==> src/rtl/apple_placer_if.sv <==
// rtl/apple_placer_if.sv - occupancy query request/acknowledge bundle between placer and snake body
interface apple_placer_if;
  logic       occ_req;
  logic [9:0] occ_x;
  logic [9:0] occ_y;
  logic       occ_ack;
  logic       occ_hit;

  modport master (
    output occ_req,
    output occ_x,
    output occ_y,
    input  occ_ack,
    input  occ_hit
  );

  modport slave (
    input  occ_req,
    input  occ_x,
    input  occ_y,
    output occ_ack,
    output occ_hit
  );
endinterface

==> src/rtl/apple_placer.sv <==
// rtl/apple_placer.sv - LFSR-driven apple relocation with occupancy query and vsync-aligned commit
module apple_placer #(
  parameter int unsigned X_MIN     = 20,
  parameter int unsigned Y_MIN     = 20,
  parameter int unsigned STEP      = 10,
  parameter int unsigned X_CELLS   = 61,
  parameter int unsigned Y_CELLS   = 45,
  parameter int unsigned MAX_TRIES = 15,
  parameter logic [15:0] SEED      = 16'hACE1,
  parameter int unsigned START_X   = 400,
  parameter int unsigned START_Y   = 300
) (
  input  logic           clock,
  input  logic           reset,
  input  logic           apple_eat,
  input  logic           vert_sync,
  apple_placer_if.master occ,
  output logic [9:0]     apple_x,
  output logic [9:0]     apple_y,
  output logic           busy,
  output logic           place_fail
);

  localparam logic [9:0] X_MIN_W   = 10'(X_MIN);
  localparam logic [9:0] Y_MIN_W   = 10'(Y_MIN);
  localparam logic [9:0] STEP_W    = 10'(STEP);
  localparam logic [9:0] X_CELLS_W = 10'(X_CELLS);
  localparam logic [9:0] Y_CELLS_W = 10'(Y_CELLS);
  localparam logic [3:0] TRIES_W   = 4'(MAX_TRIES);
  localparam logic [9:0] START_X_W = 10'(START_X);
  localparam logic [9:0] START_Y_W = 10'(START_Y);

  typedef enum logic [2:0] {
    S_IDLE,
    S_PICK,
    S_QUERY,
    S_CHECK,
    S_FORCE,
    S_COMMIT
  } state_t;

  state_t      state_q;
  logic [15:0] lfsr_q;
  logic [15:0] lfsr_d;
  logic [3:0]  try_q;
  logic        vs_q;
  logic [9:0]  apple_x_q;
  logic [9:0]  apple_y_q;
  logic        occ_req_q;
  logic [9:0]  occ_x_q;
  logic [9:0]  occ_y_q;
  logic        busy_q;
  logic        place_fail_q;
  logic [9:0]  new_x_q;
  logic [9:0]  new_y_q;
  logic [9:0]  last_x_q;
  logic [9:0]  last_y_q;
  logic        last_vld_q;

  logic [5:0]  x_idx;
  logic [5:0]  y_idx;
  logic [9:0]  cand_x;
  logic [9:0]  cand_y;
  logic        cand_reject;
  logic        vs_rise;

  assign lfsr_d = {lfsr_q[14:0], lfsr_q[15] ^ lfsr_q[13] ^ lfsr_q[12] ^ lfsr_q[10]};

  assign x_idx  = lfsr_q[5:0];
  assign y_idx  = lfsr_q[11:6];
  assign cand_x = X_MIN_W + {4'd0, x_idx} * STEP_W;
  assign cand_y = Y_MIN_W + {4'd0, y_idx} * STEP_W;

  // Off-grid indices and a repeat of the current spot both burn a try without a query.
  assign cand_reject = ({4'd0, x_idx} >= X_CELLS_W) ||
                       ({4'd0, y_idx} >= Y_CELLS_W) ||
                       ((cand_x == apple_x_q) && (cand_y == apple_y_q));

  assign vs_rise = vert_sync & ~vs_q;

  always_ff @(posedge clock) begin
    if (reset) begin
      state_q      <= S_IDLE;
      lfsr_q       <= SEED;
      try_q        <= 4'd0;
      vs_q         <= 1'b0;
      apple_x_q    <= START_X_W;
      apple_y_q    <= START_Y_W;
      occ_req_q    <= 1'b0;
      occ_x_q      <= 10'd0;
      occ_y_q      <= 10'd0;
      busy_q       <= 1'b0;
      place_fail_q <= 1'b0;
      new_x_q      <= START_X_W;
      new_y_q      <= START_Y_W;
      last_x_q     <= START_X_W;
      last_y_q     <= START_Y_W;
      last_vld_q   <= 1'b0;
    end else begin
      lfsr_q       <= lfsr_d;
      vs_q         <= vert_sync;
      place_fail_q <= 1'b0;
      case (state_q)
        S_IDLE: begin
          try_q      <= 4'd0;
          last_vld_q <= 1'b0;
          if (apple_eat) begin
            state_q <= S_PICK;
            busy_q  <= 1'b1;
          end
        end
        S_PICK: begin
          try_q <= try_q + 4'd1;
          if (cand_reject) begin
            state_q <= S_CHECK;
          end else begin
            occ_x_q    <= cand_x;
            occ_y_q    <= cand_y;
            occ_req_q  <= 1'b1;
            last_x_q   <= cand_x;
            last_y_q   <= cand_y;
            last_vld_q <= 1'b1;
            state_q    <= S_QUERY;
          end
        end
        S_QUERY: begin
          if (occ.occ_ack) begin
            occ_req_q <= 1'b0;
            if (occ.occ_hit) begin
              state_q <= S_CHECK;
            end else begin
              new_x_q <= occ_x_q;
              new_y_q <= occ_y_q;
              state_q <= S_COMMIT;
            end
          end
        end
        S_CHECK: begin
          state_q <= (try_q == TRIES_W) ? S_FORCE : S_PICK;
        end
        S_FORCE: begin
          // Fall back to the last queried spot even though it hit the body.
          new_x_q      <= last_vld_q ? last_x_q : START_X_W;
          new_y_q      <= last_vld_q ? last_y_q : START_Y_W;
          place_fail_q <= 1'b1;
          state_q      <= S_COMMIT;
        end
        S_COMMIT: begin
          if (vs_rise) begin
            apple_x_q <= new_x_q;
            apple_y_q <= new_y_q;
            busy_q    <= 1'b0;
            state_q   <= S_IDLE;
          end
        end
        default: begin
          state_q   <= S_IDLE;
          busy_q    <= 1'b0;
          occ_req_q <= 1'b0;
        end
      endcase
    end
  end

  assign occ.occ_req = occ_req_q;
  assign occ.occ_x   = occ_x_q;
  assign occ.occ_y   = occ_y_q;
  assign apple_x     = apple_x_q;
  assign apple_y     = apple_y_q;
  assign busy        = busy_q;
  assign place_fail  = place_fail_q;

endmodule

==> src/flat_wrapper.sv <==
// flat-port wrapper written by rule: the top's interface ports become plain ports
module apple_placer_flat 
#(
  parameter int unsigned X_MIN     = 20,
  parameter int unsigned Y_MIN     = 20,
  parameter int unsigned STEP      = 10,
  parameter int unsigned X_CELLS   = 61,
  parameter int unsigned Y_CELLS   = 45,
  parameter int unsigned MAX_TRIES = 15,
  parameter logic [15:0] SEED      = 16'hACE1,
  parameter int unsigned START_X   = 400,
  parameter int unsigned START_Y   = 300
)
  (clock, reset, apple_eat, vert_sync, apple_x, apple_y, busy, place_fail, occ_occ_req, occ_occ_x, occ_occ_y, occ_occ_ack, occ_occ_hit);
  apple_placer_if occ_i ();
  input  logic clock;
  input  logic reset;
  input  logic apple_eat;
  input  logic vert_sync;
  output logic [9:0] apple_x;
  output logic [9:0] apple_y;
  output logic busy;
  output logic place_fail;
  output wire logic [$bits(occ_i.occ_req)-1:0] occ_occ_req;
  output wire logic [$bits(occ_i.occ_x)-1:0] occ_occ_x;
  output wire logic [$bits(occ_i.occ_y)-1:0] occ_occ_y;
  input wire logic [$bits(occ_i.occ_ack)-1:0] occ_occ_ack;
  input wire logic [$bits(occ_i.occ_hit)-1:0] occ_occ_hit;
  assign occ_occ_req = occ_i.occ_req;
  assign occ_occ_x = occ_i.occ_x;
  assign occ_occ_y = occ_i.occ_y;
  assign occ_i.occ_ack = occ_occ_ack;
  assign occ_i.occ_hit = occ_occ_hit;
  apple_placer #(.X_MIN(X_MIN), .Y_MIN(Y_MIN), .STEP(STEP), .X_CELLS(X_CELLS), .Y_CELLS(Y_CELLS), .MAX_TRIES(MAX_TRIES), .SEED(SEED), .START_X(START_X), .START_Y(START_Y)) u_core (.clock(clock), .reset(reset), .apple_eat(apple_eat), .vert_sync(vert_sync), .occ(occ_i), .apple_x(apple_x), .apple_y(apple_y), .busy(busy), .place_fail(place_fail));
endmodule
==> config.mk <==
export PLATFORM = ihp-sg13g2
export DESIGN_NAME = apple_placer_flat
export DESIGN_NICKNAME = d
export VERILOG_FILES = /design/src/rtl/apple_placer_if.sv /design/src/rtl/apple_placer.sv /design/src/flat_wrapper.sv
export SDC_FILE = /design/constraint.sdc
export NUM_CORES = 1
export LEC_CHECK = 0
export BUFFER_PORTS_ARGS = -buffer_cell sg13g2_buf_2
export CAP_MARGIN = 20
export CORE_MARGIN = 25
export CORE_UTILIZATION = 45
export DETAILED_ROUTE_END_ITERATION = 8
export GPL_ROUTABILITY_DRIVEN = 1
export GPL_TIMING_DRIVEN = 0
export SYNTH_ARGS = -nofsm -noshare
export SYNTH_HDL_FRONTEND = slang
export SYNTH_SLANG_ARGS = --single-unit
==> constraint.sdc <==
create_clock -name clock -period 2.3 [get_ports clock]
set_input_delay 0.345 -clock clock [delete_from_list [all_inputs] [get_ports clock]]
set_output_delay 0.345 -clock clock [all_outputs]
set_load 0.005 [all_outputs]
==> metrics.cfg, run 1 <==
[setup_path]
r2r_cells = 14
crit_fanout = 8
r2r_end = u_core.occ.occ_y[7]$_SDFFE_PP0P_
critPathMaxStageDelay_ns = 0.20
cp.required_ns = 2.46
cp_cell_sequence = buf_4 > buf_8 > buf_2 > xor2_1 > nand3_1 > a221oi_1 > and4_1 > nand4_1 > buf_2 > nor4_2 > buf_8 > buf_1 > nor4_1 > nor3_2
endpoint_kind = flop
worst-r2r-setup-slack_ns = 0.17
cp_slowest_cell = nor4_2
crit_arrival_ns = 2.29
reg2reg_from = u_core.lfsr_q[1]$_SDFF_PP0_
crit_type = flop to flop
crit_path_start_kind = flop

[timing]
finalSetupViolations = 0
rsz0062_at_grt = no
tightest_slew_ns = 0.379
hold_violations = 0
fmax_mhz = 470
min_period_ns = 2.13
skew_ns = 0.00748
whs_ns = 0.205
period_share_pct = 92.5
worst_slack_ns = 0.172
drv_slew = 0
drv_fanout = 1
maxSlewHeadroom_pct = 84.9
fin_tns_setup_ns = 0

[placed_design]
port-buffer-count = 43
dp.cells = 762
place_congestion = 0.491
hpwlAfterDp_um = 16600
place_ws_ns = -0.112

[min_path]
min_to = u_core.vs_q$_SDFF_PP0_
hold_path_class = input pin to flop
worstHoldPathCells = 2
min_from = vert_sync

[die]
top_level_ports = 49
tap-cell-count = 0
fp.coreArea_mm2 = 0.0198
rows = 37
dieWidth_um = 192
die_h_um = 192
start_util_pct = 45.9
dieArea_mm2 = 0.0369

[route]
drcViolationCount = 0
wl_metal4_um = 849
wl_per_cell_um = 26.5
routedLengthmetal2_um = 10900
metal3_length_um = 9090
totalWireLength_um = 20900
via_per_inst = 5.78
num_vias = 4553
drtPass1Iterations = 4
drtIter0Drc = 284
antenna_left = 0

[logic_synthesis]
synth.avg_cell_area_um2 = 15.4
synth_cell_types = 36
synth_area_mm2 = 0.00910
seq_area_frac_synth_pct = 47.9
syn_inst = 589
yosysWarnings = 1
synth_seq_cells = 89
synth_ff_type = dfrbpq_1

[power]
p_per_area_mw_per_mm2 = 444
leakage_nw = 586
power_mw = 4.99
peakVddDrop_uv = 5830

[finish]
final_nets = 789
stdcell_count = 788
nFillCells = 1125
area_growth_pct = 23.7
n_antenna_cell = 0
drive_gt1_share_pct = 12.2

[outcome]
outcome = finished, violations left
violations = max-fanout violations

[clocking]
cts_sinks = 89
path_clk_slew_ns = 0.03
cts_buffer_depth = 2
clk_latency_ns = 0.30
cts_made_buffers = 17
cts_htree_levels = 4
cts_root_buf = buf_8
hold_buffers = 0
cts_tree = built

[global_routing]
grt.overflow.total = 0
grt_pass1_wl_um = 32600
grt_pass1_vias = 4638
grt_max_degree = 17
grtUsageTotal_pct = 7.88
antenna_found_initial = 0

[flow_run]
cap_violations = 0

cells in the final DEF, fill, tap and decap left out, types with 2 or more instances in the layout:
master / Yosys / layout
dfrbpq_1: 89 / 89
tiehi: 1 / 89
nand2_1: 87 / 86
buf_1: 47 / 81
a21oi_1: 65 / 65
buf_2: 8 / 58
nor2_1: 31 / 31
inv_1: 23 / 30
o21ai_1: 30 / 30
nor3_1: 22 / 22
nand3_1: 21 / 21
nor2b_1: 19 / 19
buf_16: 1 / 17
a21o_1: 16 / 16
xnor2_1: 14 / 14
a22oi_1: 12 / 12
nor4_1: 12 / 12
xor2_1: 11 / 11
and2_1: 10 / 10
or2_1: 9 / 9
nand3b_1: 9 / 9
or3_1: 6 / 6
a221oi_1: 6 / 6
nand2b_1: 6 / 6
buf_8: 4 / 5
buf_4: 4 / 4
nand4_1: 4 / 4
and3_1: 4 / 4
mux2_1: 4 / 4
a21oi_2: 4 / 4
nor3_2: 4 / 4
tielo: 1 / 4
nor4_2: 2 / 2
state kept, by name, summed over array words and instances, names as in the netlist:
register            count
u_core.apple_x          9
u_core.apple_y          9
u_core.busy             1
u_core.last_vld_q       1
u_core.last_x_q         4
u_core.last_y_q         4
u_core.lfsr_q          16
u_core.new_x_q          9
u_core.new_y_q          9
u_core.occ.occ_req      1
u_core.occ.occ_x        8
u_core.occ.occ_y        9
u_core.place_fail       1
u_core.state_q          3
u_core.try_q            4
u_core.vs_q             1
critical path, delay by kind of cell (launching register included):
family	cells	cell delay [ns]
xor gates and xnor gates	1	0.15
AOI/OAI and AO/OA	1	0.12
and+or+nand+nor	6	0.80
buffers and inverters	6	0.73
DFF	1	0.17
worst max-delay path by stage:
stage,from,end,slack (ns)
floorplan,u_core.lfsr_q[8]$_SDFF_PP0_,u_core.occ.occ_x[3]$_SDFFE_PP0P_,0.65
global placement,u_core.lfsr_q[8]$_SDFF_PP0_,u_core.occ.occ_x[3]$_SDFFE_PP0P_,0.26
detailed placement,u_core.lfsr_q[9]$_SDFF_PP0_,u_core.occ.occ_y[7]$_SDFFE_PP0P_,-0.11
CTS,u_core.lfsr_q[9]$_SDFF_PP0_,u_core.last_y_q[8]$_SDFFE_PP1P_,0.07
global route,u_core.lfsr_q[10]$_SDFF_PP1_,u_core.occ.occ_y[7]$_SDFFE_PP0P_,0.01
finish,u_core.lfsr_q[1]$_SDFF_PP0_,u_core.occ.occ_y[7]$_SDFFE_PP0P_,0.17
cell usage after synthesis (6+ instances only):
library cell | number | share of area, %
a21o_1 | 16 | 2.2
a21oi_1 | 65 | 6.5
a221oi_1 | 6 | 0.96
a22oi_1 | 12 | 1.4
and2_1 | 10 | 1.0
buf_1 | 47 | 3.7
buf_2 | 8 | 0.80
dfrbpq_1 | 89 | 48
inv_1 | 23 | 1.4
nand2_1 | 87 | 6.9
nand2b_1 | 6 | 0.60
nand3_1 | 21 | 2.1
nand3b_1 | 9 | 1.3
nor2_1 | 31 | 2.5
nor2b_1 | 19 | 1.9
nor3_1 | 22 | 2.2
nor4_1 | 12 | 1.4
o21ai_1 | 30 | 3.0
or2_1 | 9 | 0.90
or3_1 | 6 | 0.84
xnor2_1 | 14 | 2.2
xor2_1 | 11 | 1.8
through the flow:
stage | area [um^2] | util, %
6_report | 11200 | 56.8
5_1_grt | 11200 | 56.8
4_1_cts | 11200 | 56.7
3_5_place_dp | 10400 | 52.7
3_3_place_gp | 10100 | 51.2
2_1_floorplan | 9760 | -
layer usage:
metal / part of all wire [%] / track usage (%) / vias to the layer above
Metal5: 0 / 0 / -
Metal4: 4.1 / 0.255 / 0
Metal3: 44 / 12.3 / 132
Metal2: 52 / 19.9 / 2068
Metal1: - / - / 2353
where the power goes:
part | internal [mW] | switching (mW)
Clock | 1.05 | 0.485
Combinational | 0.395 | 0.623
Sequential | 2.34 | 0.0965
area by class of cell:
cell class / instances / area (um^2) / share of cell area [%]
sequential: 89 / 4360 / 38.8
multi-input combinational: 411 / 3990 / 35.5
clock buffer: 17 / 749 / 6.66
timing repair buffer: 84 / 700 / 6.23
tie: 93 / 675 / 6.00
buffer: 64 / 611 / 5.44
inverter: 23 / 125 / 1.11
clock inverter: 7 / 38.1 / 0.339
kinds of logic (layout without fill, tap and decap cells):
family / count (synthesis) / in the layout / synth area share (%)
AO/OA/AOI/OAI: 133 / 133 / 14.7
multiplexers: 4 / 4 / 0.798
buffers and inverters: 87 / 195 / 8.10
AND/OR/NAND/NOR: 249 / 249 / 24.3
other: 2 / 93 / 0.160
flip-flops: 89 / 89 / 47.9
XOR/XNOR: 25 / 25 / 3.99
timing repair:
action,CTS,global route
setup buffers,1,1
gates resized for setup,0,6
pin swaps,1,2
endpoints found under the setup margin,8,21
cloned,0,0
Power figures use the tool's default switching activity.
==> inputs of run 2 (changes only) <==
GPL_TIMING_DRIVEN = not set   (was 0)
PLACE_DENSITY = 0.66   (was not set)
==> run 2 against run 1 <==
The flow still finishes with violations (max-fanout violations). Count of clock-buffer cells in the layout is the same. Setup slack gained 0.067 ns. Maximum frequency is 3.2% higher. Via count decreased by 5.7%. Critical path depth shrank 3. Routed wire length fell by 11%. Register-to-register slack improved by 0.07 ns. Sequential cell count unchanged. Die area did not move. Clock power about the same. Critical path type unchanged.
==> metrics.cfg, run 2 (synthesized netlist as in run 1, its figures left out) <==
[outcome]
outcome = finished, violations left
violations = max-fanout violations

[die]
fp.coreArea_mm2 = 0.0198
start_util_pct = 45.9
dieArea_mm2 = 0.0369
rows = 37
tap-cell-count = 0
top_level_ports = 49
dieWidth_um = 192
die_h_um = 192

[power]
leakage_nw = 622
peakVddDrop_uv = 17900
power_mw = 4.88
p_per_area_mw_per_mm2 = 455

[setup_path]
crit_path_start_kind = flop
cp.required_ns = 2.48
crit_fanout = 8
crit_arrival_ns = 2.24
crit_type = flop to flop
endpoint_kind = flop

[route]
drcViolationCount = 0
num_vias = 4295
metal3_length_um = 8110
routedLengthmetal2_um = 9880
via_per_inst = 5.82
drtPass1Iterations = 5
totalWireLength_um = 18600
wl_per_cell_um = 25.2
drtIter0Drc = 241
wl_metal4_um = 549
antenna_left = 0

[placed_design]
place_congestion = 0.488
place_ws_ns = 0.290
dp.cells = 714
hpwlAfterDp_um = 14700
port-buffer-count = 44

[finish]
top_register = u_core.lfsr_q
area_growth_pct = 17.9
stdcell_count = 738
drive_gt1_share_pct = 9.89
final_nets = 739
multi_input_area_mm2 = 0.00399
n_antenna_cell = 0
final_util_pct = 54.2
final_cell_mix = dfrbpq_1 (89), tiehi (89), nand2_1 (87)
largest_reg_flops = 16
nFillCells = 1114
final-seq-area_mm2 = 0.00436

[global_routing]
grt.overflow.total = 0
antenna_found_initial = 0
grt_pass1_wl_um = 29300
grtUsageTotal_pct = 6.99
grt_pass1_vias = 4426
grt_max_degree = 17

[timing]
maxSlewHeadroom_pct = 85.6
drv_fanout = 1
fin_tns_setup_ns = 0
worst_slack_ns = 0.238
tightest_slew_ns = 0.360
fmax_mhz = 485
finalSetupViolations = 0
rsz0062_at_grt = no
period_share_pct = 89.6
skew_ns = 0.00530
drv_slew = 0
hold_violations = 0
min_period_ns = 2.06

[flow_run]
cap_violations = 0

[clocking]
clk_latency_ns = 0.30
cts_sinks = 89
cts_root_buf = buf_8
hold_buffers = 0
cts_resized = 0
path_clk_slew_ns = 0.03
cts_tree = built
cts_buffer_depth = 2
cts_setup_buffers = 0
cts_htree_levels = 4
cts_made_buffers = 17

[min_path]
hold_path_class = input pin to flop

## run 2: cell count changes in the layout (fill, tap and decap cells not counted)
cell,before,now
buf_4,4,0
buf_1,81,53
buf_2,58,45
buf_8,5,1
nand2_2,1,0
nand2_1,86,87
buf_16,17,16
## run 2: layout make-up
class                           instances  area share [%]
Sequential cell                        89            40.6
Multi-Input combinational cell        411            37.2
Timing Repair Buffer                   98            7.39
Clock buffer                           17            6.99
Tie cell                               93            6.29
Inverter                               23            1.17
Clock inverter                          7           0.355
## run 2: metrics by stage
| step | instance area, um^2 | hold slack (ns) |
|---|---|---|
| floorplan | 9760 | 0.262 |
| global placement | 9940 | 0.271 |
| detailed placement | 9940 | 0.278 |
| CTS | 10700 | 0.186 |
| global route | 10700 | 0.181 |
| finish | 10700 | 0.202 |
## run 2: path summary, 6_finish.rpt
kind                                              startpoint                               to  slack (ns)  cells after the start
worst max-delay path             u_core.lfsr_q[8]$_SDFF_PP0_  u_core.last_y_q[5]$_SDFFE_PP1P_        0.24                     11
worst min-delay path                                   reset           u_core.vs_q$_SDFF_PP0_        0.20                      2
worst min register to register  u_core.lfsr_q[13]$_SDFF_PP1_     u_core.lfsr_q[14]$_SDFF_PP0_        0.28                      1
worst max register to register   u_core.lfsr_q[8]$_SDFF_PP0_  u_core.last_y_q[5]$_SDFFE_PP1P_        0.24                     11
## run 2: metal layers
metal | share of wire [%] | GRT usage [%] | up-vias
Metal2 | 53 | 17.4 | 1918
Metal4 | 3.0 | 0.0365 | 6
Metal5 | 0.24 | 0 | -
Metal3 | 44 | 11.2 | 120
Metal1 | - | - | 2251
## run 2: critical path: stages, from the launching register on
cell	delay (ns)
dfrbpq_1	0.23
buf_1	0.18
buf_1	0.17
and2_1	0.13
o21ai_1	0.07
a21oi_1	0.17
nand3b_1	0.12
nand4_1	0.18
or4_1	0.27
buf_1	0.17
a21o_1	0.15
a21o_1	0.11
## run 2: report_power, final
| group | internal [mW] | total [mW] | switching (mW) |
|---|---|---|---|
| clock | 1.05 | 1.54 | 0.486 |
| sequential | 2.34 | 2.47 | 0.127 |
| combinational | 0.334 | 0.871 | 0.537 |
| total | 3.73 | 4.88 | 1.15 |
